This design was run with modified .lib files in place of the original ASAP7 PDK's. Gate delays, capacitances and power were changed (see the excerpt below), so these are not the results of the original ASAP7. The PDK's .lef, .gds and wire RC files are unchanged.

<file path="src/rtl/keypad_pkg.sv">
// Shared types and constants for the 4x4 keypad scanner.
// Also holds the row/column to hex key-code map.
package keypad_pkg;

  localparam int ROWS = 4;
  localparam int COLS = 4;

  // Classification of one complete four-row scan.
  typedef enum logic [1:0] {
    RES_NONE  = 2'd0,
    RES_KEY   = 2'd1,
    RES_MULTI = 2'd2
  } scan_res_t;

  // Debounce FSM states, kept as plain constants for legacy tools.
  localparam logic [0:0] ST_IDLE = 1'b0;
  localparam logic [0:0] ST_HELD = 1'b1;

  // Physical key position to hex code; row 3 is the "*0#D" row.
  function automatic logic [3:0] key_map(input logic [1:0] row, input logic [1:0] col);
    logic [3:0] code;
    case ({row, col})
      4'h0: code = 4'h1;
      4'h1: code = 4'h2;
      4'h2: code = 4'h3;
      4'h3: code = 4'hA;
      4'h4: code = 4'h4;
      4'h5: code = 4'h5;
      4'h6: code = 4'h6;
      4'h7: code = 4'hB;
      4'h8: code = 4'h7;
      4'h9: code = 4'h8;
      4'hA: code = 4'h9;
      4'hB: code = 4'hC;
      4'hC: code = 4'hE;
      4'hD: code = 4'h0;
      4'hE: code = 4'hF;
      4'hF: code = 4'hD;
    endcase
    return code;
  endfunction

endpackage

</file>
<file path="src/rtl/keypad_scanner_scan_tick.sv">
// Row-step enable generator: one-cycle tick every SCAN_DIV clocks.
module scan_tick #(
  parameter int SCAN_DIV = 100000
) (
  input  logic clk,
  input  logic rst_,
  output logic tick
);

  localparam int CW = (SCAN_DIV > 1) ? $clog2(SCAN_DIV) : 1;
  localparam logic [CW-1:0] LAST = CW'(SCAN_DIV - 1);

  logic [CW-1:0] count;

  // NOTE: sequential state uses non-blocking assignments so every flop samples pre-edge values.
  always_ff @(posedge clk) begin
    if (rst_) begin
      count <= '0;
    end else if (count == LAST) begin
      count <= '0;
    end else begin
      count <= count + 1'b1;
    end
  end

  assign tick = (count == LAST);

endmodule

</file>
<file path="src/rtl/keypad_scanner.sv">
// 4x4 matrix keypad scanner: rotates an active-low row drive, debounces whole
// scans, and reports an accepted key as a hex code with a one-cycle strobe.
module keypad_scanner
  import keypad_pkg::*;
#(
  parameter int SCAN_DIV       = 100000,
  parameter int DEBOUNCE_SCANS = 4
) (
  input  logic            clk,
  input  logic            rst_,
  output logic [ROWS-1:0] row_n,
  input  logic [COLS-1:0] col_n,
  output logic [3:0]      key_code,
  output logic            key_valid,
  output logic            key_down
);

  localparam int SW = $clog2(DEBOUNCE_SCANS + 1);
  localparam logic [SW-1:0] DB_MAX = SW'(DEBOUNCE_SCANS);

  logic [COLS-1:0]      col_meta;
  logic [COLS-1:0]      col_sync;
  logic                 tick;
  logic                 scan_end;
  logic [1:0]           row_idx;
  logic [ROWS*COLS-1:0] acc;
  logic [ROWS*COLS-1:0] acc_next;
  logic [4:0]           ones;
  logic [3:0]           hit_idx;
  scan_res_t            res;
  scan_res_t            prev_res;
  logic [3:0]           code;
  logic [3:0]           prev_code;
  logic [SW-1:0]        stable;
  logic [SW-1:0]        stable_next;
  logic [0:0]           state;

  scan_tick #(.SCAN_DIV(SCAN_DIV)) u_tick (
    .clk  (clk),
    .rst_ (rst_),
    .tick (tick)
  );

  // Columns are asynchronous to clk; reset to the idle (pulled-up) level.
  always_ff @(posedge clk) begin
    if (rst_) begin
      col_meta <= '1;
      col_sync <= '1;
    end else begin
      col_meta <= col_n;
      col_sync <= col_meta;
    end
  end

  assign row_n    = ~(4'b0001 << row_idx);
  assign scan_end = tick && (row_idx == 2'd3);

  // NOTE: every always_comb output gets a default first so no path can infer a latch.
  always_comb begin
    acc_next = acc;
    acc_next[{row_idx, 2'b00} +: COLS] = ~col_sync;
  end

  // Count pressed positions and remember the last one; only meaningful when exactly one is set.
  always_comb begin
    ones    = '0;
    hit_idx = '0;
    for (int i = 0; i < ROWS * COLS; i++) begin
      if (acc_next[i]) begin
        ones    = ones + 1'b1;
        hit_idx = 4'(i);
      end
    end
    if (ones == 5'd0) begin
      res = RES_NONE;
    end else if (ones == 5'd1) begin
      res = RES_KEY;
    end else begin
      res = RES_MULTI;
    end
    code = (res == RES_KEY) ? key_map(hit_idx[3:2], hit_idx[1:0]) : 4'h0;
  end

  // Non-KEY results carry code 0, so {res, code} equality covers "same key".
  always_comb begin
    if (res == prev_res && code == prev_code) begin
      stable_next = (stable == DB_MAX) ? stable : stable + 1'b1;
    end else begin
      stable_next = SW'(1);
    end
  end

  always_ff @(posedge clk) begin
    if (rst_) begin
      row_idx   <= '0;
      acc       <= '0;
      prev_res  <= RES_NONE;
      prev_code <= '0;
      stable    <= '0;
      state     <= ST_IDLE;
      key_code  <= '0;
      key_valid <= 1'b0;
      key_down  <= 1'b0;
    end else begin
      key_valid <= 1'b0;
      if (tick) begin
        row_idx <= row_idx + 2'd1;
        if (scan_end) begin
          acc       <= '0;
          prev_res  <= res;
          prev_code <= code;
          stable    <= stable_next;
          if (state == ST_IDLE) begin
            if (res == RES_KEY && stable_next == DB_MAX) begin
              key_code  <= code;
              key_valid <= 1'b1;
              key_down  <= 1'b1;
              state     <= ST_HELD;
            end
          end else begin
            // Other keys and ghosting are ignored until a clean release.
            if (res == RES_NONE && stable_next == DB_MAX) begin
              key_down <= 1'b0;
              state    <= ST_IDLE;
            end
          end
        end else begin
          acc <= acc_next;
        end
      end
    end
  end

endmodule

</file>
<file path="config.mk">
export PLATFORM = asap7
export DESIGN_NAME = keypad_scanner
export DESIGN_NICKNAME = d
export VERILOG_FILES = /design/src/rtl/keypad_pkg.sv /design/src/rtl/keypad_scanner_scan_tick.sv /design/src/rtl/keypad_scanner.sv
export SDC_FILE = /design/constraint.sdc
export NUM_CORES = 1
export LEC_CHECK = 0
export ABC_AREA = 1
export BUFFER_PORTS_ARGS = -buffer_cell BUFx2_ASAP7_75t_R
export CAP_MARGIN = 20
export CORE_MARGIN = 0.5
export CORE_UTILIZATION = 45
export CORNER = WC
export DETAILED_ROUTE_END_ITERATION = 16
export SYNTH_ARGS = -nofsm -noshare
export SYNTH_HDL_FRONTEND = slang
export SYNTH_SLANG_ARGS = --single-unit
export WC_NLDM_LIB_FILES = /design/modified/asap7sc7p5t_AO_RVT_SS_nldm_211120.lib /design/modified/asap7sc7p5t_INVBUF_RVT_SS_nldm_220122.lib /design/modified/asap7sc7p5t_OA_RVT_SS_nldm_211120.lib /design/modified/asap7sc7p5t_SIMPLE_RVT_SS_nldm_211120.lib /design/modified/asap7sc7p5t_SEQ_RVT_SS_nldm_220123.lib
</file>
<file path="constraint.sdc">
# times in ps, capacitances in fF
create_clock -name clk -period 3710 [get_ports clk]
set_input_delay 556.5 -clock clk [delete_from_list [all_inputs] [get_ports clk]]
set_output_delay 556.5 -clock clk [all_outputs]
set_load 0.5 [all_outputs]
</file>
<file path="asap7_excerpts/config.mk">
# Some lines of asap7/config.mk
# A value set with ?= is a default, which the design's own settings replace.
export DONT_USE_CELLS          = *x1p*_ASAP7* *xp*_ASAP7*
export DONT_USE_CELLS          += SDF* ICG*
export IO_PLACER_H             ?= M4
export IO_PLACER_V             ?= M5
export PLACE_DENSITY ?= 0.60
export MIN_ROUTING_LAYER       ?= M2
export MIN_CLK_ROUTING_LAYER   ?= M4
export MAX_ROUTING_LAYER       ?= M7
</file>
<file path="asap7_excerpts/tech.lef">
# Some lines of asap7/lef/asap7_tech_1x_201209.lef
LAYER M2
  TYPE ROUTING ;
  DIRECTION HORIZONTAL ;
  WIDTH 0.018 ;
  PITCH 0.045 0.036 ;
END M2
LAYER M3
  TYPE ROUTING ;
  DIRECTION VERTICAL ;
  PITCH 0.036 ;
  WIDTH 0.018 ;
END M3
LAYER M4
  TYPE ROUTING ;
  DIRECTION HORIZONTAL ;
  PITCH 0.048 ;
  WIDTH 0.024 ;
END M4
LAYER M5
  TYPE ROUTING ;
  DIRECTION VERTICAL ;
  PITCH 0.048 ;
  WIDTH 0.024 ;
END M5
LAYER M6
  TYPE ROUTING ;
  DIRECTION HORIZONTAL ;
  PITCH 0.064 ;
  WIDTH 0.032 ;
END M6
LAYER M7
  TYPE ROUTING ;
  DIRECTION VERTICAL ;
  PITCH 0.064 ;
  WIDTH 0.032 ;
  TYPE ROUTING ;
  DIRECTION VERTICAL ;
END M7
# Some lines of asap7/lef/asap7sc7p5t_28_R_1x_220121a.lef
SITE asap7sc7p5t
  CLASS CORE ;
  SIZE 0.054 BY 0.270 ;
END asap7sc7p5t
</file>
<file path="asap7_excerpts/setRC.tcl">
# Some lines of asap7/setRC.tcl
# kohm/um and fF/um, for estimates until the routed wires are extracted.
set_layer_rc -layer M2 -resistance 4.62311E-02 -capacitance 1.84542E-01
set_layer_rc -layer M3 -resistance 3.63251E-02 -capacitance 1.53955E-01
set_layer_rc -layer M4 -resistance 2.03083E-02 -capacitance 1.89434E-01
set_layer_rc -layer M5 -resistance 1.93005E-02 -capacitance 1.71593E-01
set_layer_rc -layer M6 -resistance 1.18619E-02 -capacitance 1.76146E-01
set_layer_rc -layer M7 -resistance 1.25311E-02 -capacitance 1.47030E-01
set_wire_rc -signal -resistance 3.23151E-02 -capacitance 1.73323E-01
set_wire_rc -clock -resistance 5.13971E-02 -capacitance 1.44549E-01
</file>
<file path="asap7_excerpts/modified/cells.lib">
/* Modified .lib (not the original ASAP7 values) */
/* An excerpt, not the whole library; the values are the modified ones that the flow read. It holds,
   for a selection of cell families, the type with the most instances after synthesis (run 1). It
   also covers part of the worst setup path after layout (run 1). Delay tables are given for some
   arcs of that path, cut to the rows and columns near its slews and loads. Where several tables fit
   an arc's edges, the slowest sets its delay; tables that set no delay on this path are left out.
   Further tables are examples, with their first few index points only. All files have the units and
   conditions of the first. Other cells, attributes and tables are omitted. */
/* /design/modified/asap7sc7p5t_AO_RVT_SS_nldm_211120.lib (modified) */
library (asap7sc7p5t_AO_RVT_SS_nldm_211120) {
  delay_model : table_lookup;
  capacitive_load_unit (1,ff);
  leakage_power_unit : "1pW";
  time_unit : "1ps";
  voltage_unit : "1V";
  nom_voltage : 0.63;
  lu_table_template (delay_template_7x7_x1) {
    variable_1 : input_net_transition;
    variable_2 : total_output_net_capacitance;
  }
  power_lut_template (power_template_7x7_x1) {
    variable_1 : input_transition_time;
    variable_2 : total_output_net_capacitance;
  }
  cell (AOI21x1_ASAP7_75t_R) {
    area : 0.11664;
    leakage_power () {
      value : 904.385;
    }
    pin (Y) {
      direction : output;
      function : "(!A1 * !B) + (!A2 * !B)";
      internal_power () {
        related_pin : "B";
        when : "(!A1 * !A2)";
        rise_power (power_template_7x7_x1) {
          index_1 ("5, 10");
          index_2 ("0.36, 0.72");
          values ( \
            "0.168548, 0.170612", \
            "0.165643, 0.166737" \
          );
        }
      }
    }
    pin (A1) {
      direction : input;
      capacitance : 1.01916;
      rise_capacitance : 1.0106;
      fall_capacitance : 1.01916;
    }
    pin (A2) {
      direction : input;
      capacitance : 0.876498;
      rise_capacitance : 0.876498;
      fall_capacitance : 0.874272;
    }
    pin (B) {
      direction : input;
      capacitance : 1.05569;
      rise_capacitance : 1.05569;
      fall_capacitance : 1.0536;
    }
  }
  cell (AOI22x1_ASAP7_75t_R) {
    area : 0.1458;
    pin (Y) {
      direction : output;
      function : "(!A1 * !B1) + (!A1 * !B2) + (!A2 * !B1) + (!A2 * !B2)";
      timing () {
        related_pin : "B1";
        timing_sense : negative_unate;
        timing_type : combinational;
        when : "(!A1 * A2 * B2)";
        cell_rise (delay_template_7x7_x1) {
          index_1 ("5, 10, 20");
          index_2 ("0.72, 1.44");
          values ( \
            "15.5101, 19.4713", \
            "16.7949, 20.7699", \
            "19.0413, 23.0391" \
          );
        }
      }
    }
    pin (A1) {
      direction : input;
      capacitance : 0.977779;
      rise_capacitance : 0.977779;
      fall_capacitance : 0.964821;
    }
    pin (A2) {
      direction : input;
      capacitance : 1.11087;
      rise_capacitance : 1.11087;
      fall_capacitance : 1.11042;
    }
    pin (B1) {
      direction : input;
      capacitance : 0.892117;
      rise_capacitance : 0.892117;
      fall_capacitance : 0.889267;
    }
    pin (B2) {
      direction : input;
      capacitance : 1.02797;
      rise_capacitance : 1.01845;
      fall_capacitance : 1.02797;
    }
  }
}
/* /design/modified/asap7sc7p5t_INVBUF_RVT_SS_nldm_220122.lib (modified) */
library (asap7sc7p5t_INVBUF_RVT_SS_nldm_211120) {
  lu_table_template (delay_template_7x7_x1) {
    variable_1 : input_net_transition;
    variable_2 : total_output_net_capacitance;
  }
  cell (BUFx2_ASAP7_75t_R) {
    area : 0.0729;
    leakage_power () {
      value : 999.527;
    }
    pin (Y) {
      direction : output;
      function : "A";
      timing () {
        related_pin : "A";
        timing_sense : positive_unate;
        timing_type : combinational;
        cell_rise (delay_template_7x7_x1) {
          index_1 ("5, 10, 20");
          index_2 ("1.44, 2.88");
          values ( \
            "30.997, 37.7251", \
            "33.4063, 40.1645", \
            "37.9692, 44.6664" \
          );
        }
      }
    }
    pin (A) {
      direction : input;
      capacitance : 0.55715;
      rise_capacitance : 0.55715;
      fall_capacitance : 0.557013;
    }
  }
  cell (INVx1_ASAP7_75t_R) {
    area : 0.04374;
    leakage_power () {
      value : 565.726;
    }
    pin (Y) {
      direction : output;
      function : "!A";
      timing () {
        related_pin : "A";
        timing_sense : negative_unate;
        timing_type : combinational;
        cell_fall (delay_template_7x7_x1) {
          index_1 ("20, 40, 80, 160");
          index_2 ("1.44, 2.88");
          values ( \
            "19.1622, 26.9272", \
            "26.1222, 35.4359", \
            "35.8029, 48.8709", \
            "48.6955, 66.7026" \
          );
        }
      }
    }
    pin (A) {
      direction : input;
      capacitance : 0.798697;
      rise_capacitance : 0.798697;
      fall_capacitance : 0.797795;
    }
  }
}
/* /design/modified/asap7sc7p5t_OA_RVT_SS_nldm_211120.lib (modified) */
library (asap7sc7p5t_OA_RVT_SS_nldm_211120) {
  lu_table_template (delay_template_7x7_x1) {
    variable_1 : input_net_transition;
    variable_2 : total_output_net_capacitance;
  }
  cell (OA21x2_ASAP7_75t_R) {
    area : 0.10206;
    leakage_power () {
      value : 1123.06;
    }
    pin (Y) {
      direction : output;
      function : "(A1 * B) + (A2 * B)";
      timing () {
        related_pin : "A1";
        timing_sense : positive_unate;
        timing_type : combinational;
        cell_rise (delay_template_7x7_x1) {
          index_1 ("5, 10, 20");
          index_2 ("1.44, 2.88");
          values ( \
            "34.4249, 41.0394", \
            "36.1704, 42.794", \
            "40.106, 46.698" \
          );
        }
      }
    }
    pin (A1) {
      direction : input;
      capacitance : 0.579696;
      rise_capacitance : 0.574414;
      fall_capacitance : 0.579696;
    }
    pin (A2) {
      direction : input;
      capacitance : 0.613504;
      rise_capacitance : 0.613504;
      fall_capacitance : 0.612624;
    }
    pin (B) {
      direction : input;
      capacitance : 0.600717;
      rise_capacitance : 0.600717;
      fall_capacitance : 0.593868;
    }
  }
}
/* /design/modified/asap7sc7p5t_SIMPLE_RVT_SS_nldm_211120.lib (modified) */
library (asap7sc7p5t_SIMPLE_RVT_SS_nldm_211120) {
  lu_table_template (delay_template_7x7_x1) {
    variable_1 : input_net_transition;
    variable_2 : total_output_net_capacitance;
  }
  power_lut_template (power_template_7x7_x1) {
    variable_1 : input_transition_time;
    variable_2 : total_output_net_capacitance;
  }
  cell (AND3x1_ASAP7_75t_R) {
    area : 0.08748;
    leakage_power () {
      value : 768.978;
    }
    pin (Y) {
      direction : output;
      function : "(A * B * C)";
      timing () {
        related_pin : "A";
        timing_sense : positive_unate;
        timing_type : combinational;
        cell_rise (delay_template_7x7_x1) {
          index_1 ("20, 40, 80");
          index_2 ("2.88, 5.76");
          values ( \
            "48.291, 65.7476", \
            "53.658, 71.1131", \
            "62.3632, 79.9215" \
          );
        }
      }
    }
    pin (A) {
      direction : input;
      capacitance : 0.526721;
      rise_capacitance : 0.525164;
      fall_capacitance : 0.526721;
    }
    pin (B) {
      direction : input;
      capacitance : 0.490688;
      rise_capacitance : 0.490688;
      fall_capacitance : 0.481905;
    }
    pin (C) {
      direction : input;
      capacitance : 0.489929;
      rise_capacitance : 0.489929;
      fall_capacitance : 0.479449;
    }
  }
  cell (FAx1_ASAP7_75t_R) {
    area : 0.20412;
    leakage_power () {
      value : 2098.07;
    }
    pin (CON) {
      direction : output;
      function : "(!A * !B) + (!A * !CI) + (!B * !CI)";
    }
    pin (SN) {
      direction : output;
      function : "(A * B * !CI) + (A * !B * CI) + (!A * B * CI) + (!A * !B * !CI)";
      timing () {
        related_pin : "CI";
        timing_sense : positive_unate;
        timing_type : combinational;
        when : "(!A * B)";
        cell_fall (delay_template_7x7_x1) {
          index_1 ("10, 20, 40");
          index_2 ("1.44, 2.88, 5.76");
          values ( \
            "72.5083, 112.36, 191.88", \
            "75.0474, 114.847, 194.45", \
            "79.9983, 120.078, 199.796" \
          );
        }
      }
    }
    pin (A) {
      direction : input;
      capacitance : 2.23629;
      rise_capacitance : 2.23629;
      fall_capacitance : 2.2319;
    }
    pin (B) {
      direction : input;
      capacitance : 2.44689;
      rise_capacitance : 2.44554;
      fall_capacitance : 2.44689;
    }
    pin (CI) {
      direction : input;
      capacitance : 1.85681;
      rise_capacitance : 1.85069;
      fall_capacitance : 1.85681;
    }
  }
  cell (NAND2x1_ASAP7_75t_R) {
    area : 0.08748;
    leakage_power () {
      value : 713.93;
    }
    pin (Y) {
      direction : output;
      function : "(!A) + (!B)";
      internal_power () {
        related_pin : "B";
        rise_power (power_template_7x7_x1) {
          index_1 ("5, 10");
          index_2 ("0.72, 1.44, 2.88");
          values ( \
            "0.0882554, 0.0910159, 0.093024", \
            "0.0846307, 0.0880872, 0.0904812" \
          );
        }
      }
    }
    pin (A) {
      direction : input;
      capacitance : 1.00814;
      rise_capacitance : 1.00814;
      fall_capacitance : 0.972738;
    }
    pin (B) {
      direction : input;
      capacitance : 1.00764;
      rise_capacitance : 1.00754;
      fall_capacitance : 1.00764;
    }
  }
  cell (NAND2x2_ASAP7_75t_R) {
    area : 0.1458;
    pin (Y) {
      direction : output;
      function : "(!A) + (!B)";
      timing () {
        related_pin : "A";
        timing_sense : negative_unate;
        timing_type : combinational;
        cell_fall (delay_template_7x7_x1) {
          index_1 ("40, 80");
          index_2 ("2.88, 5.76, 11.52, 23.04");
          values ( \
            "24.0528, 31.9115, 45.787, 73.2357", \
            "30.7157, 40.4536, 56.6074, 84.7161" \
          );
        }
      }
    }
    pin (A) {
      direction : input;
      capacitance : 1.95243;
      rise_capacitance : 1.95243;
      fall_capacitance : 1.88606;
    }
    pin (B) {
      direction : input;
      capacitance : 2.08294;
      rise_capacitance : 2.08294;
      fall_capacitance : 2.08042;
    }
  }
  cell (NOR2x1_ASAP7_75t_R) {
    area : 0.08748;
    leakage_power () {
      value : 730.366;
    }
    pin (Y) {
      direction : output;
      function : "(!A * !B)";
      timing () {
        related_pin : "A";
        timing_sense : negative_unate;
        timing_type : combinational;
        cell_rise (delay_template_7x7_x1) {
          index_1 ("5, 10, 20");
          index_2 ("0.72, 1.44");
          values ( \
            "17.2914, 23.0576", \
            "19.3152, 25.1241", \
            "22.8187, 28.671" \
          );
        }
      }
    }
    pin (A) {
      direction : input;
      capacitance : 1.25987;
      rise_capacitance : 1.22354;
      fall_capacitance : 1.25987;
    }
    pin (B) {
      direction : input;
      capacitance : 1.28058;
      rise_capacitance : 1.28058;
      fall_capacitance : 1.27827;
    }
  }
  cell (OR2x6_ASAP7_75t_R) {
    area : 0.17496;
    pin (Y) {
      direction : output;
      function : "(A) + (B)";
      timing () {
        related_pin : "B";
        timing_sense : positive_unate;
        timing_type : combinational;
        cell_rise (delay_template_7x7_x1) {
          index_1 ("40, 80");
          index_2 ("2.88, 5.76");
          values ( \
            "29.8068, 32.8071", \
            "38.8399, 42.0021" \
          );
        }
      }
    }
    pin (A) {
      direction : input;
      capacitance : 1.18671;
      rise_capacitance : 1.18671;
      fall_capacitance : 1.18578;
    }
    pin (B) {
      direction : input;
      capacitance : 1.16882;
      rise_capacitance : 1.1498;
      fall_capacitance : 1.16882;
    }
  }
  cell (OR3x1_ASAP7_75t_R) {
    area : 0.08748;
    leakage_power () {
      value : 757.096;
    }
    pin (Y) {
      direction : output;
      function : "(A) + (B) + (C)";
    }
    pin (A) {
      direction : input;
      capacitance : 0.686474;
      rise_capacitance : 0.686474;
      fall_capacitance : 0.685549;
    }
    pin (B) {
      direction : input;
      capacitance : 0.638629;
      rise_capacitance : 0.630386;
      fall_capacitance : 0.638629;
    }
    pin (C) {
      direction : input;
      capacitance : 0.63928;
      rise_capacitance : 0.628112;
      fall_capacitance : 0.63928;
    }
  }
  cell (XNOR2x2_ASAP7_75t_R) {
    area : 0.16038;
    pin (Y) {
      direction : output;
      function : "(A * B) + (!A * !B)";
      timing () {
        related_pin : "B";
        timing_sense : negative_unate;
        timing_type : combinational;
        when : "!A";
        cell_fall (delay_template_7x7_x1) {
          index_1 ("5, 10, 20");
          index_2 ("2.88, 5.76");
          values ( \
            "52.3618, 60.6953", \
            "53.8579, 62.1661", \
            "56.6255, 64.9462" \
          );
        }
      }
    }
    pin (A) {
      direction : input;
      capacitance : 0.857081;
      rise_capacitance : 0.856308;
      fall_capacitance : 0.857081;
    }
    pin (B) {
      direction : input;
      capacitance : 0.815851;
      rise_capacitance : 0.815851;
      fall_capacitance : 0.734966;
    }
  }
  cell (XOR2x2_ASAP7_75t_R) {
    area : 0.16038;
    leakage_power () {
      value : 2336.99;
    }
    pin (Y) {
      direction : output;
      function : "(A * !B) + (!A * B)";
    }
    pin (A) {
      direction : input;
      capacitance : 0.804892;
      rise_capacitance : 0.744332;
      fall_capacitance : 0.804892;
    }
    pin (B) {
      direction : input;
      capacitance : 0.856098;
      rise_capacitance : 0.856098;
      fall_capacitance : 0.848494;
    }
  }
}
/* /design/modified/asap7sc7p5t_SEQ_RVT_SS_nldm_220123.lib (modified) */
library (asap7sc7p5t_SEQ_RVT_SS_nldm_220123) {
  lu_table_template (delay_template_7x7) {
    variable_1 : input_net_transition;
    variable_2 : total_output_net_capacitance;
  }
  power_lut_template (passive_power_template_7x1) {
    variable_1 : input_transition_time;
  }
  cell (DFFHQNx1_ASAP7_75t_R) {
    area : 0.2916;
    leakage_power () {
      value : 1385.23;
    }
    pin (QN) {
      direction : output;
      function : "IQN";
      timing () {
        related_pin : "CLK";
        timing_sense : non_unate;
        timing_type : rising_edge;
        cell_fall (delay_template_7x7) {
          index_1 ("40, 80, 160");
          index_2 ("2.88, 5.76, 11.52, 23.04");
          values ( \
            "124.135, 147.193, 184.939, 253.998", \
            "136.991, 160.047, 197.806, 266.87", \
            "155.043, 178.1, 215.902, 284.965" \
          );
        }
      }
    }
    pin (CLK) {
      direction : input;
      capacitance : 0.491302;
      rise_capacitance : 0.491224;
      fall_capacitance : 0.491302;
      internal_power () {
        when : "(!D * !QN)";
        fall_power (passive_power_template_7x1) {
          index_1 ("5, 10, 20");
          values ( \
            "0.370068, 0.368343, 0.364984" \
          );
        }
      }
    }
    pin (D) {
      direction : input;
      capacitance : 0.577199;
      rise_capacitance : 0.577199;
      fall_capacitance : 0.570523;
    }
    ff (IQN,IQNN) {
      clocked_on : "CLK";
      next_state : "!D";
    }
  }
}
</file>
(results with the modified .lib)
**After elaboration in Yosys (flattened, before gate mapping)**

Memory sizes are Yosys's and may differ from the RTL's.
Index checks and enable logic that the tools add are counted.

- Bits in registers: 59
- Memory bits (read-only): 64
- Bits of input ports: 6
- Output and inout port bits: 10
- Memories: 1

- Add/sub/neg operators: 19
- Equal/unequal tests: 9
- Shift operators: 3
- Mux-type cells: 44
- Bitwise logic cells: 5
- Reductions and logical operators: 12

Memories:

| name | depth | width | read ports | clocked after Yosys merged registers in | wr ports | line | text |
|---|---|---|---|---|---|---|---|
| (no name shown) | 16 | 4 | 1 | 0 | 0 | keypad_pkg.sv:22 | `case ({row, col})` |

Operators by type and width:

| cell | count |
|---|---|
| $add 5x1->5 const B | 15 |
| $mux 5 | 15 |
| $mux 4 | 15 |
| $add 17x1->17 const B | 1 |
| $eq 17x17->1 const B | 1 |
| $bwmux 16 | 1 |
| $mux 16 | 1 |
| $shift 4x6->16 const A | 1 |
| $shiftx 4x6->16 | 1 |
| $mux 1 | 8 |
| $not 4->4 | 2 |
| $reduce_and 4->1 | 2 |
| $eq 3x3->1 const B | 2 |
| $mux 3 | 2 |
| $neg 4->6 | 1 |
| $eq 5x1->1 const B | 1 |
| $logic_not 5->1 | 1 |
| $eq 4x4->1 | 1 |
| $logic_and 1x1->1 | 4 |
| $mux 2 | 2 |
| $reduce_or 4->1 | 1 |
| $shl 1x2->4 const A | 1 |
| $add 3x1->3 const B | 1 |
| $not 1->1 | 3 |
| 9 further kinds | 9 |

**Depth between registers and ports, before layout**

Gate-level depths: netlist (run 1).

- Depth after elaboration: 46
- Depth in mapped cells: 30

**Hierarchy**

Synthesis (run 1) repeated with hierarchy kept, for this count alone.

- Cells, all modules: 522
- Area, all modules: 60.813 um^2

Modules (own cells, without submodules):

| module | times used | cells an instance | area an instance (um^2) | seq. area each (um^2) |
|---|---|---|---|---|
| keypad_scanner | 1 | 406 | 45.446 | 12.247 |
| scan_tick | 1 | 116 | 15.367 | 4.957 |

**Worst setup path after synthesis (run 1)**

Ideal clock, no wire load.

- Path type: register -> register
- Start: reg row_idx[0]
- End: reg state
- Library setup time: 32.5 ps
- Arrival: 1243.0 ps
- Data required time: 3677.5 ps
- Slack: 2434.5 ps
- Cell stages (with the launch flop): 29
- Path buffers: 1
- Clock period less this slack: 1275.5 ps
- Cells stage by stage: DFFHQNx1 INVx1 AND2x4 INVx4 AND2x4 AOI21x1 INVx2 AOI21x1 INVx1 FAx1 XOR2x2 XNOR2x2 NAND2x1 FAx1 XNOR2x2 FAx1 OR3x1 AO21x1 AOI21x1 NAND2x1 AOI211x1 NAND2x2 OR4x1 AOI22x1 AND3x2 AND4x2 AND3x1 BUFx6f OR2x6

- Word-level cells in the longest chain between the ends: 46
- Elaborated cells on any way between the ends: 71
- Classes of those cells: 16 x add/sub; 6 x eq/ne; 2 x shift; 39 x mux; 7 x reduce/logical; 1 x memory

RTL lines:

| item | line | text |
|---|---|---|
| from (decl) | keypad_scanner.sv:25 | `logic [1:0] row_idx;` |
| from (signal assigned) | keypad_scanner.sv:107 | `row_idx <= row_idx + 2'd1;` |
| $neg 4->6 | keypad_scanner.sv:61 | `acc_next[{row_idx, 2'b00} +: COLS] = ~col_sync;` |
| $shiftx 4x6->16 or $shift 4x6->16 (tied branches) | keypad_scanner.sv:61 |  |
| $bwmux 16 | keypad_scanner.sv:61 |  |
| $mux 1 | keypad_scanner.sv:69 | `if (acc_next[i]) begin` |
| $add 5x1->5 | keypad_scanner.sv:70 | `ones = ones + 1'b1;` |
| $mux 5 | keypad_scanner.sv:69 |  |
| $add 5x1->5 | keypad_scanner.sv:70 |  |
| $mux 5 | keypad_scanner.sv:69 |  |
| (+30 left out) | -- |  |
| $mux 4 | keypad_scanner.sv:81 | `code = (res == RES_KEY) ? key_map(hit_idx[3:2], hit_idx[1:0]) : 4'h0;` |
| $eq 4x4->1 | keypad_scanner.sv:86 | `if (res == prev_res && code == prev_code) begin` |
| $logic_and 1x1->1 | keypad_scanner.sv:86 |  |
| $mux 3 | keypad_scanner.sv:86 |  |
| $eq 3x3->1 | keypad_scanner.sv:114, keypad_scanner.sv:122 |  |
| $logic_and 1x1->1 (on tied branches) | keypad_scanner.sv:114, keypad_scanner.sv:122 |  |
| $mux 1 (on tied branches) | keypad_scanner.sv:114, keypad_scanner.sv:122 |  |
| $mux 1 | keypad_scanner.sv:113 | `if (state == ST_IDLE) begin` |
| to (signal assigned) | keypad_scanner.sv:100 | `state <= ST_IDLE;` |
| to (signal assigned) | keypad_scanner.sv:118 | `state <= ST_HELD;` |
| to (signal assigned) | keypad_scanner.sv:124 | `state <= ST_IDLE;` |
| to (decl) | keypad_scanner.sv:36 | `logic [0:0] state;` |

Several ways; a longest one is shown, not always the timed one.
A chain may end at the register's enable or synchronous reset.

**Worst setup path after layout (run 1)**

- Start: reg row_idx[0]
- End: reg key_down

- Word-level cells in the longest chain between the ends: 46
- Elaborated cells on any way between the ends: 70
- Classes of those cells: 16 x add/sub; 7 x eq/ne; 2 x shift; 36 x mux; 8 x reduce/logical; 1 x memory

RTL lines:

| item | line | text |
|---|---|---|
| $neg 4->6 | keypad_scanner.sv:61 |  |
| $shiftx 4x6->16 or $shift 4x6->16 (tied branches) | keypad_scanner.sv:61 |  |
| $bwmux 16 | keypad_scanner.sv:61 |  |
| $mux 1 | keypad_scanner.sv:69 |  |
| $add 5x1->5 | keypad_scanner.sv:70 |  |
| $mux 5 | keypad_scanner.sv:69 |  |
| $add 5x1->5 | keypad_scanner.sv:70 |  |
| $mux 5 | keypad_scanner.sv:69 |  |
| (+30 left out) | -- |  |
| $mux 4 | keypad_scanner.sv:81 |  |
| $eq 4x4->1 | keypad_scanner.sv:86 |  |
| $logic_and 1x1->1 | keypad_scanner.sv:86 |  |
| $mux 3 | keypad_scanner.sv:86 |  |
| $eq 3x3->1 | keypad_scanner.sv:114, keypad_scanner.sv:122 |  |
| $logic_and 1x1->1 (on tied branches) | keypad_scanner.sv:122, keypad_scanner.sv:114 |  |
| $ne 2x1->1 (no line) or $reduce_bool 2->1 (tied branches) | -- |  |
| $reduce_and 4->1 (no line) * | -- |  |
| to (signal assigned) | keypad_scanner.sv:103 | `key_down <= 1'b0;` |
| to (signal assigned) | keypad_scanner.sv:117 | `key_down <= 1'b1;` |
| to (signal assigned) | keypad_scanner.sv:123 | `key_down <= 1'b0;` |
| to (decl) | keypad_scanner.sv:15 | `output logic key_down` |

Mark *: on every way between the ends. The rest lies on a longest branch, timed or not.

**The excerpt's cells in the synthesized netlist (run 1)**

Cells by type:

| library cell | count | total area (um^2) |
|---|---|---|
| INVx1 | 79 | 3.455 |
| DFFHQNx1 | 59 | 17.204 |
| AOI21x1 | 46 | 5.365 |
| NAND2x1 | 41 | 3.587 |
| OR3x1 | 36 | 3.149 |
| AND3x1 | 29 | 2.537 |
| OA21x2 | 17 | 1.735 |
| BUFx2 | 16 | 1.166 |
| NOR2x1 | 14 | 1.225 |
| XOR2x2 | 4 | 0.642 |
| FAx1 | 3 | 0.612 |
| XNOR2x2 | 3 | 0.481 |
| OR2x6 | 2 | 0.350 |
| AOI22x1 | 2 | 0.292 |
| NAND2x2 | 2 | 0.292 |
| types not in the excerpt (22) | 129 | 14.653 |
| all cells | 482 | 56.745 |

**Cell delays on the worst setup path of the routed design (run 1)**

Loads are pin plus wire capacitance. Wire resistance can move a delay away from a plain table lookup.

- Path type: register -> register
- Clock arrival at the launching flip-flop: 118.3 ps

Arc by arc:

| library cell | pins | edges | input wire delay (ps) | input slew (ps) | output load (fF) | cell delay (ps) |
|---|---|---|---|---|---|---|
| DFFHQNx1 | CLK -> QN | rise -> fall | 0.0 | 40.0 | 10.90 | 180.5 |
| INVx1 | A -> Y | fall -> rise | 0.6 | 164.0 | 3.54 | 82.6 |
| AND2x4 | B -> Y | rise -> rise | 0.3 | 104.8 | 7.61 | 54.5 |
| INVx4 | A -> Y | rise -> fall | 0.7 | 36.0 | 2.65 | 17.5 |
| AND2x4 | B -> Y | fall -> fall | 0.1 | 17.3 | 1.15 | 26.4 |
| AOI21x1 | B -> Y | fall -> rise | 0.1 | 11.2 | 6.00 | 43.6 |
| INVx2 | A -> Y | rise -> fall | 0.3 | 83.8 | 2.87 | 35.1 |
| AOI21x1 | B -> Y | fall -> rise | 0.2 | 37.9 | 2.54 | 31.6 |
| INVx1 | A -> Y | rise -> fall | 0.3 | 43.2 | 1.89 | 29.9 |
| FAx1 | CI -> SN | fall -> fall | 0.1 | 32.8 | 1.80 | 87.8 |
| XOR2x2 | B -> Y | fall -> rise | 0.2 | 82.9 | 0.85 | 62.5 |
| XNOR2x2 | B -> Y | rise -> fall | 0.1 | 16.2 | 3.58 | 57.4 |
| (+4 left out) | -- | -- | -- | -- | -- | -- |
| OR3x1 | A -> Y | fall -> fall | 0.1 | 46.9 | 0.66 | 36.4 |
| AO21x1 | B -> Y | fall -> fall | 0.0 | 13.3 | 1.33 | 32.0 |
| AOI21x1 | B -> Y | fall -> rise | 0.2 | 19.6 | 1.09 | 18.7 |
| NAND2x1 | B -> Y | rise -> fall | 0.1 | 25.4 | 1.31 | 19.4 |
| AOI211x1 | C -> Y | fall -> rise | 0.2 | 21.7 | 3.08 | 38.9 |
| NAND2x2 | A -> Y | rise -> fall | 0.3 | 68.9 | 6.26 | 39.3 |
| OR4x1 | A -> Y | fall -> fall | 0.4 | 45.6 | 1.01 | 44.6 |
| AOI22x1 | B1 -> Y | fall -> rise | 0.1 | 18.7 | 1.43 | 22.6 |
| AND3x2 | A -> Y | rise -> rise | 0.1 | 31.0 | 2.28 | 46.5 |
| AND4x2 | A -> Y | rise -> rise | 0.4 | 26.5 | 4.54 | 62.1 |
| AND3x1 | A -> Y | rise -> rise | 0.5 | 45.9 | 3.16 | 56.5 |
| OR2x6 | B -> Y | rise -> rise | 0.3 | 53.4 | 0.77 | 30.6 |

- Arrival: 1529.1 ps
- Data required time: 3807.2 ps
- Slack: 2278.1 ps

(results with the modified .lib)
==> results_dict.tcl, run 1 <==
set metrics [dict create \
    drive_gt1_share_pct 24.3 \
    crit_type "register to register" \
    synth_nets 491 \
    m4_usage_pct 2.09 \
    dieArea_um2 150 \
    whs_ps 79.3 \
    vias 3964 \
    final_common_cell "INVx1" \
    fin_tns_setup_ps 0 \
    grt_pass1_wl_mm 1.62 \
    cts_sinks 59 \
    final_cell_mix "79 x INVx1, 59 x DFFHQNx1, 46 x AOI21x1" \
    via_per_inst 6.89 \
    min_path_type "register to register" \
    path_clk_slew_ps 40 \
    antenna_left 0 \
    postCtsSetupBuffers 0 \
    rows 41 \
    grt_max_degree 21 \
    start_util_pct 45.9 \
    worst_path_max_delay_cell "DFFHQNx1" \
    diodes 0 \
    async_reset_ff_share_pct 0 \
    tightest_slew_ps 268 \
    hold_viol 0 \
    cp_max_fo 12 \
    io_buffers 15 \
    worstHoldStart "col_meta[0]" \
    seq_area_frac_synth_pct 30.3 \
    ys_types 37 \
    ir_drop_v 0.000173 \
    synth-main-ff-cell "DFFHQNx1" \
    max_stage_delay_ps 181 \
    yosysWarningCount 1 \
    cts_root_buf "BUFx4" \
    cap_violations 0 \
    final_cell_area_um2 60.1 \
    cts_made_buffers 9 \
    die_h_um 12.2 \
    powerDensity_nw_per_um2 442 \
    worst_setup_path_start_kind "register" \
    relSlewSlack_pct 16.2 \
    fin_nets 497 \
    rrSetupSlack_ps 2278 \
    drc 0 \
    power_leakage_nw 428 \
    use_m3_pct 16.2 \
    syn_area_um2 56.7 \
    grt-ovfl-total 0 \
    fin_util_pct 48.6 \
    wl_per_cell_um 1.66 \
    status "completed" \
    post-route-min-period_ps 1432 \
    synth.avg_cell_area_um2 0.118 \
    insertion_delay_ps 119 \
    finalSetupViolations 0 \
    use_m2_pct 19.8 \
    synth_cells 482 \
    h-tree-depth 3 \
    reg2reg_to "key_down" \
    final.setup_skew_ps 7.82 \
    hold_end "col_sync[0]" \
    worst_ep_arrival_time_ps 1529 \
    place_area_um2 58.5 \
    drt-initial-drc-count 92 \
    grt_pass1_vias 3668 \
    top_usage_layer "M2" \
    fin_crit_sh_pct 38.6 \
    routabilityCongestion 0.517 \
    place_hpwl_um 741 \
    cts_tree "done" \
    drtPass1Iterations 2 \
    ios 16 \
    die_w_um 12.2 \
    fmax_ghz 0.698 \
    end_kind "register" \
    hold_depth 1 \
    r2r_start "row_idx[0]" \
    cts_hold_buf 0 \
    cts_resized 0 \
    worstPathRequired_ps 3807 \
    grt_usage_pct 8.21 \
    drt-total-wl_um 957 \
    clock_path_buffers 2 \
    ff2ff_path_depth 27 \
    drv_slew 0 \
    ys_ff_latch 59 \
    fp.coreArea_um2 124 \
    area_growth_pct 5.91 \
    grt_setup_unrepaired "no" \
]
-- sequential cells by signal (all words and copies together) (netlist names) --
register and flops:
u_tick.count 17, acc 16, col_meta 4, col_sync 4, key_code 4, prev_code 4
stable 3, prev_res 2, row_idx 2, key_down 1, key_valid 1, state 1
-- stage by stage --
step           worst slack, ps  instances  power [mW]
3_5_place_dp              2291        559      0.0164
4_1_cts                   2282        575      0.0268
5_1_grt                   2225        575      0.0275
6_report                  2278        575      0.0266
2_1_floorplan             2434        482      0.0161
3_3_place_gp              2316        559      0.0164
-- cell usage after synthesis (all sizes together), types with 7 or more instances --
cell / number / area (um2)
AO32: 7 / 0.816
DFFHQN: 59 / 17.2
INV: 83 / 3.72
AND2: 25 / 2.48
OR2: 10 / 1.05
AO21: 26 / 2.27
AND3: 30 / 2.64
OR3: 38 / 3.35
OA21: 17 / 1.74
OA211: 13 / 1.52
NAND2: 43 / 3.88
NOR2: 14 / 1.22
AO31: 7 / 1.63
BUF: 20 / 1.69
OAI21: 10 / 1.17
AOI211: 7 / 1.22
AOI21: 46 / 5.37
-- how the worst max path moves through the flow --
| stage | start | endpoint | slack [ps] | cells past startpoint |
|---|---|---|---|---|
| finish | row_idx[0] | key_down | 2278 | 27 |
| global route | row_idx[0] | key_down | 2225 | 27 |
| detailed placement | row_idx[0] | key_down | 2291 | 27 |
| global placement | row_idx[0] | key_down | 2316 | 27 |
| floorplan | row_idx[0] | state | 2434 | 28 |
| CTS | row_idx[0] | key_down | 2282 | 27 |
-- power by group --
| group | switching [mW] | total, mW | internal [mW] | leakage, nW |
|---|---|---|---|---|
| logic | 0.00204 | 0.00350 | 0.00111 | 347 |
| registers | 0.000134 | 0.0124 | 0.0122 | 68.2 |
| clock network | 0.00559 | 0.0107 | 0.00509 | 13.2 |
| total | 0.00776 | 0.0266 | 0.0184 | 428 |
-- worst max-delay path: cells and delay by family, from the launching register on --
family	cells	cell delay, ps
AO/OA/AOI/OAI	6	187
XOR/XNOR	3	189
adder cells (fa/ha/maj)	3	231
buffers and inverters	4	165
flip-flops	1	180
AND/OR/NAND/NOR	11	451
-- final cells by class --
class | instances | area [um2]
timing repair buffer | 15 | 1.09
multi-input combinational | 320 | 34.1
fill | 678 | 63.6
inverter | 83 | 3.72
sequential | 59 | 17.2
tap | 82 | 2.39
clock inverter | 1 | 0.0729
clock buffer | 15 | 1.49
-- per-layer routing --
layer  wire (um)  share of wire, %
M6             0                 0
M5            16               1.7
M4            49               5.1
M2           421                44
M7             0                 0
M3           469                49
-- logic make-up after synthesis --
group | after synthesis | share of synthesized area, %
XOR/XNOR | 8 | 2.29
buffers and inverters | 103 | 9.53
AND/OR/NAND/NOR | 172 | 28.0
AO/OA/AOI/OAI | 137 | 28.8
adder cells (fa/ha/maj) | 3 | 1.08
flip-flops | 59 | 30.3
(Power assumes the default switching activity.)
==> inputs of run 2 (changes only) <==
==> constraint.sdc (replaced) <==
# times in ps, capacitances in fF
create_clock -name clk -period 1390 [get_ports clk]
set_input_delay 208.5 -clock clk [delete_from_list [all_inputs] [get_ports clk]]
set_output_delay 208.5 -clock clk [all_outputs]
set_load 0.5 [all_outputs]
(results with the modified .lib)
==> results_dict.tcl, run 2 (synthesis results as in run 1) <==
set metrics [dict create \
    clock_path_buffers 2 \
    fin_tns_setup_ps 0 \
    m4RoutedLength_um 46 \
    antenna_left 0 \
    end_kind "register" \
    tightest_slew_ps 238 \
    die_w_um 12.2 \
    dieArea_um2 150 \
    area_growth_pct 7.22 \
    worst_setup_path_start_kind "register" \
    cts_hold_buf 0 \
    status "completed" \
    final.setup_skew_ps 7.70 \
    via_per_inst 6.74 \
    regMostFlops "u_tick.count" \
    r2r_start "row_idx[1]" \
    grt_usage_pct 8.27 \
    finalSetupViolations 0 \
    cts_resized 0 \
    worst_ep_arrival_time_ps 1416 \
    fmax_ghz 0.759 \
    cts_root_buf "BUFx4" \
    power_leakage_nw 439 \
    ir_drop_v 0.000679 \
    drive_gt1_share_pct 25.1 \
    drt-initial-drc-count 68 \
    reg2reg_to "key_down" \
    vias 3911 \
    p_int_mw 0.0527 \
    cts_sinks 59 \
    rows 41 \
    min_path_type "register to register" \
    grt_setup_unrepaired "no" \
    powerDensity_nw_per_um2 1230 \
    place_hpwl_um 753 \
    fp.coreArea_um2 124 \
    path_clk_slew_ps 42 \
    relSlewSlack_pct 25.7 \
    cp-startpoint "row_idx[1]" \
    largest_reg_flops 17 \
    top_regs "u_tick.count x17, acc x16" \
    ff2ff_path_depth 26 \
    start_util_pct 45.9 \
    wl_per_cell_um 1.65 \
    io_buffers 15 \
    crit_path_end "key_down" \
    drt-total-wl_um 959 \
    drtPass1Iterations 3 \
    wl_m3_um 470 \
    routabilityCongestion 0.521 \
    post-route-min-period_ps 1318 \
    power_mw 0.0748 \
    ios 16 \
    fin_crit_sh_pct 94.8 \
    comb_power_share_pct 11.7 \
    drv_slew 0 \
    fillers 678 \
    grt_pass1_wl_mm 1.62 \
    cts_tree "done" \
    cap_violations 0 \
    clockPowerShare_pct 44.3 \
    grt_pass1_vias 3688 \
    diodes 0 \
    cp_max_fo 8 \
    grt_max_degree 21 \
    die_h_um 12.2 \
    wl_m2_um 427 \
    grt-ovfl-total 0 \
    final_common_cell "INVx1" \
    postCtsSetupBuffers 0 \
    cts_made_buffers 9 \
    hold_viol 0 \
    worstPathRequired_ps 1488 \
    power_frac_seq_pct 44.0 \
    fin_nets 502 \
    swShare_pct 28.9 \
    h-tree-depth 3 \
    rrSetupSlack_ps 72 \
    drc 0 \
    power.net_switching_mw 0.0216 \
    insertion_delay_ps 118 \
    crit_type "register to register" \
    fin_util_pct 49.2 \
    final_cell_mix "79 x INVx1, 59 x DFFHQNx1, 46 x AOI21x1" \
]
run 2: changes by cell type in the layout (fill, tap and decap cells not counted), sizes merged:
| cell | before | now |
|---|---|---|
| INV | 84 | 86 |
| BUF | 30 | 33 |
run 2: worst max-delay path, cell delays in order, from the launching register on:
cell and delay (ps):
DFFHQNx1 146, AND2x4 54, AOI21x1 39, INVx2 27
AOI21x1 38, OAI21x1 35, AOI21x1 29, INVx1 30
FAx1 89, XOR2x2 63, XNOR2x2 57, NAND2x1 35
FAx1 78, XNOR2x2 68, FAx1 59, OR3x1 35
AO21x1 31, AOI21x1 19, NAND2x1 20, AOI211x1 38
NAND2x2 39, OR4x1 44, AOI22x1 22, AND3x2 47
AND4x2 62, AND3x1 56, OR2x6 31
run 2: per-stage QoR:
| step | worst slack, ps | hold slack, ps | area (um2) | instances |
|---|---|---|---|---|
| detailed placement | 46.6 | 83.3 | 58.8 | 563 |
| CTS | 38.7 | 83.5 | 60.7 | 579 |
| floorplan | 114 | 82.5 | 56.7 | 482 |
| global route | 5.90 | 83.9 | 60.8 | 580 |
| finish | 72.1 | 83.3 | 60.8 | 580 |
| global placement | 65.6 | 82.7 | 58.8 | 563 |
run 2: worst min-delay path by stage:
| stage | start | endpoint | slack [ps] | cells past startpoint |
|---|---|---|---|---|
| 2_1_floorplan | col_meta[0] | col_sync[0] | 82 | 1 |
| 3_3_place_gp | col_meta[0] | col_sync[0] | 83 | 1 |
| 3_5_place_dp | col_meta[3] | col_sync[3] | 83 | 1 |
| 4_1_cts | col_meta[3] | col_sync[3] | 84 | 1 |
| 5_1_grt | col_meta[3] | col_sync[3] | 84 | 1 |
| 6_report | col_meta[0] | col_sync[0] | 83 | 1 |
run 2: area by class of cell:
| type | count | area (um2) | share of cell area [%] |
|---|---|---|---|
| inverters | 83 | 3.72 | 6.11 |
| flip-flops and latches | 59 | 17.2 | 28.3 |
| repair buffers | 20 | 1.53 | 2.52 |
| well taps | 82 | 2.39 | 3.93 |
| multi-input cells | 320 | 34.1 | 56.1 |
| clock inverters | 3 | 0.204 | 0.335 |
| clock buffers | 13 | 1.66 | 2.73 |
run 2: power by group through the flow:
stage | Sequential (mW) | Clock [mW] | Combinational (mW)
5_1_grt | 0.0329 | 0.0349 | 0.00931
2_1_floorplan | 0.0342 | 0 | 0.00799
4_1_cts | 0.0329 | 0.0337 | 0.00882
6_report | 0.0329 | 0.0331 | 0.00875
3_5_place_dp | 0.0343 | 0 | 0.00878
3_3_place_gp | 0.0343 | 0 | 0.00871
run 2: per-layer routing:
metal / up-vias / GRT usage, % / share of wire (%)
M7: - / 0 / 0
M4: 18 / 1.66 / 4.8
M5: 0 / 2.09 / 1.6
M3: 121 / 16.1 / 49
M2: 2132 / 20.4 / 45
M6: 0 / 0 / 0
M1: 1640 / - / -
==> inputs of run 3 (changes only) <==
--- a/config.mk
+++ b/config.mk
@@ -8,10 +8,13 @@
 export ABC_AREA = 1
 export BUFFER_PORTS_ARGS = -buffer_cell BUFx2_ASAP7_75t_R
 export CAP_MARGIN = 20
+export CELL_PAD_IN_SITES_DETAIL_PLACEMENT = 0
+export CELL_PAD_IN_SITES_GLOBAL_PLACEMENT = 1
 export CORE_MARGIN = 0.5
 export CORE_UTILIZATION = 45
 export CORNER = WC
 export DETAILED_ROUTE_END_ITERATION = 16
+export PLACE_DENSITY_LB_ADDON = 0.1
 export SYNTH_ARGS = -nofsm -noshare
 export SYNTH_HDL_FRONTEND = slang
 export SYNTH_SLANG_ARGS = --single-unit
(results with the modified .lib)
==> results_dict.tcl, run 3 (synthesis results as in run 1) <==
set metrics [dict create \
    status "completed" \
    power_leakage_nw 442 \
    regMostFlops "u_tick.count" \
    tightest_slew_ps 260 \
    hold_viol 0 \
    start_util_pct 45.9 \
    drc 0 \
    fin_nets 505 \
    worstPathRequired_ps 1489 \
    grt_max_degree 21 \
    insertion_delay_ps 121 \
    dieArea_um2 150 \
    clock_path_buffers 2 \
    routabilityCongestion 0.520 \
    cp_max_fo 7 \
    rows 41 \
    crit_type "register to register" \
    final_cell_mix "79 x INVx1, 59 x DFFHQNx1, 46 x AOI21x1" \
    power_frac_seq_pct 44.4 \
    worst_ep_arrival_time_ps 1430 \
    comb_power_share_pct 12.0 \
    cts_made_buffers 9 \
    fin_crit_sh_pct 95.7 \
    top_usage_layer "M2" \
    final_cell_area_um2 61.0 \
    grt-ovfl-total 0 \
    final_common_cell "INVx1" \
    clockPowerShare_pct 43.6 \
    place_hpwl_um 751 \
    fin_tns_setup_ps 0 \
    ios 16 \
    cts_root_buf "BUFx4" \
    drv_slew 0 \
    finalSetupViolations 0 \
    power.net_switching_mw 0.0217 \
    wl_per_cell_um 1.67 \
    drive_gt1_share_pct 25.7 \
    place_area_um2 58.8 \
    grt_pass1_wl_mm 1.67 \
    powerDensity_nw_per_um2 1210 \
    ir_drop_v 0.000493 \
    m4_usage_pct 2.41 \
    cts_sinks 59 \
    drtPass1Iterations 2 \
    final.setup_skew_ps 9.28 \
    swShare_pct 29.4 \
    p_int_mw 0.0518 \
    min_path_type "register to register" \
    grt_pass1_vias 3678 \
    area_growth_pct 7.53 \
    post-route-min-period_ps 1331 \
    drt-total-wl_um 973 \
    die_w_um 12.2 \
    antenna_left 0 \
    top_regs "u_tick.count x17, acc x16" \
    path_clk_slew_ps 40 \
    h-tree-depth 3 \
    grt_usage_pct 8.54 \
    diodes 0 \
    fmax_ghz 0.751 \
    drt-initial-drc-count 64 \
    cts_hold_buf 0 \
    fp.coreArea_um2 124 \
    via_per_inst 6.73 \
    die_h_um 12.2 \
    fillers 687 \
    largest_reg_flops 17 \
    worst_setup_path_start_kind "register" \
    io_buffers 15 \
    cap_violations 0 \
    cts_tree "done" \
    use_m2_pct 20.7 \
    vias 3926 \
    use_m3_pct 16.6 \
    end_kind "register" \
    relSlewSlack_pct 18.7 \
]
-- run 3: worst max-delay path, stage by stage, from the launching register on --
cell,delay (ps)
DFFHQNx1,137
BUFx3,59
AOI21x1,16
AOI21x1,37
OR2x2,34
AOI21x1,26
OAI21x1,40
AOI21x1,29
INVx1,34
FAx1,91
XOR2x2,62
XNOR2x2,57
NAND2x1,34
FAx1,80
XNOR2x2,69
FAx1,58
OR3x1,35
AO21x1,32
AOI21x1,18
NAND2x1,19
AOI211x1,39
NAND2x2,40
OR4x1,45
AOI22x1,22
AND3x2,47
AND4x2,63
AND3x2,54
OR2x6,27
-- run 3: stage by stage --
| step | hold WS, ps | power [mW] | instances | worst slack (ps) | utilization, % |
|---|---|---|---|---|---|
| final | 75.9 | 0.0740 | 583 | 59.2 | 49.3 |
| after floorplan | 82.5 | 0.0422 | 482 | 114 | - |
| after detailed placement | 83.4 | 0.0431 | 563 | 51.2 | 47.5 |
| after CTS | 76.8 | 0.0744 | 579 | 43.3 | 49.0 |
| after global placement | 82.8 | 0.0431 | 563 | 61.5 | 47.5 |
| after global routing | 79.2 | 0.0762 | 583 | -2.64 | 49.3 |
-- run 3: per-layer routing --
metal | wire length, um | part of all wire (%) | vias up
M7 | 0 | 0 | -
M6 | 0 | 0 | 0
M5 | 17 | 1.7 | 0
M4 | 47 | 4.8 | 23
M3 | 475 | 49 | 123
M2 | 433 | 45 | 2135
M1 | - | - | 1645
-- run 3: timing repair --
action                                  CTS  global route
setup buffers                             0             4
endpoints found under the setup margin    0             2
resized for setup                         0             2
-- run 3: power by group through the flow --
stage                     Sequential, mW  Combinational [mW]  Clock, mW
final                             0.0329             0.00888     0.0322
after global routing              0.0329             0.00942     0.0339
after floorplan                   0.0342             0.00799          0
after CTS                         0.0329             0.00884     0.0327
after global placement            0.0343             0.00878          0
after detailed placement          0.0343             0.00882          0
-- run 3: worst paths after layout --
kind,slack [ps],end,startpoint,cells after the start
max reg2reg,59,state,row_idx[0],27
min reg2reg,76,col_sync[1],col_meta[1],1
max,59,state,row_idx[0],27
min,76,col_sync[1],col_meta[1],1
-- run 3: cell type report --
type | count | area, um2 | area share [%]
clock buffer | 12 | 1.55 | 2.53
clock inverter | 4 | 0.248 | 0.406
inverter | 83 | 3.72 | 6.09
multi-input combinational | 320 | 34.1 | 56.0
sequential | 59 | 17.2 | 28.2
tap | 82 | 2.39 | 3.92
timing repair buffer | 23 | 1.76 | 2.89
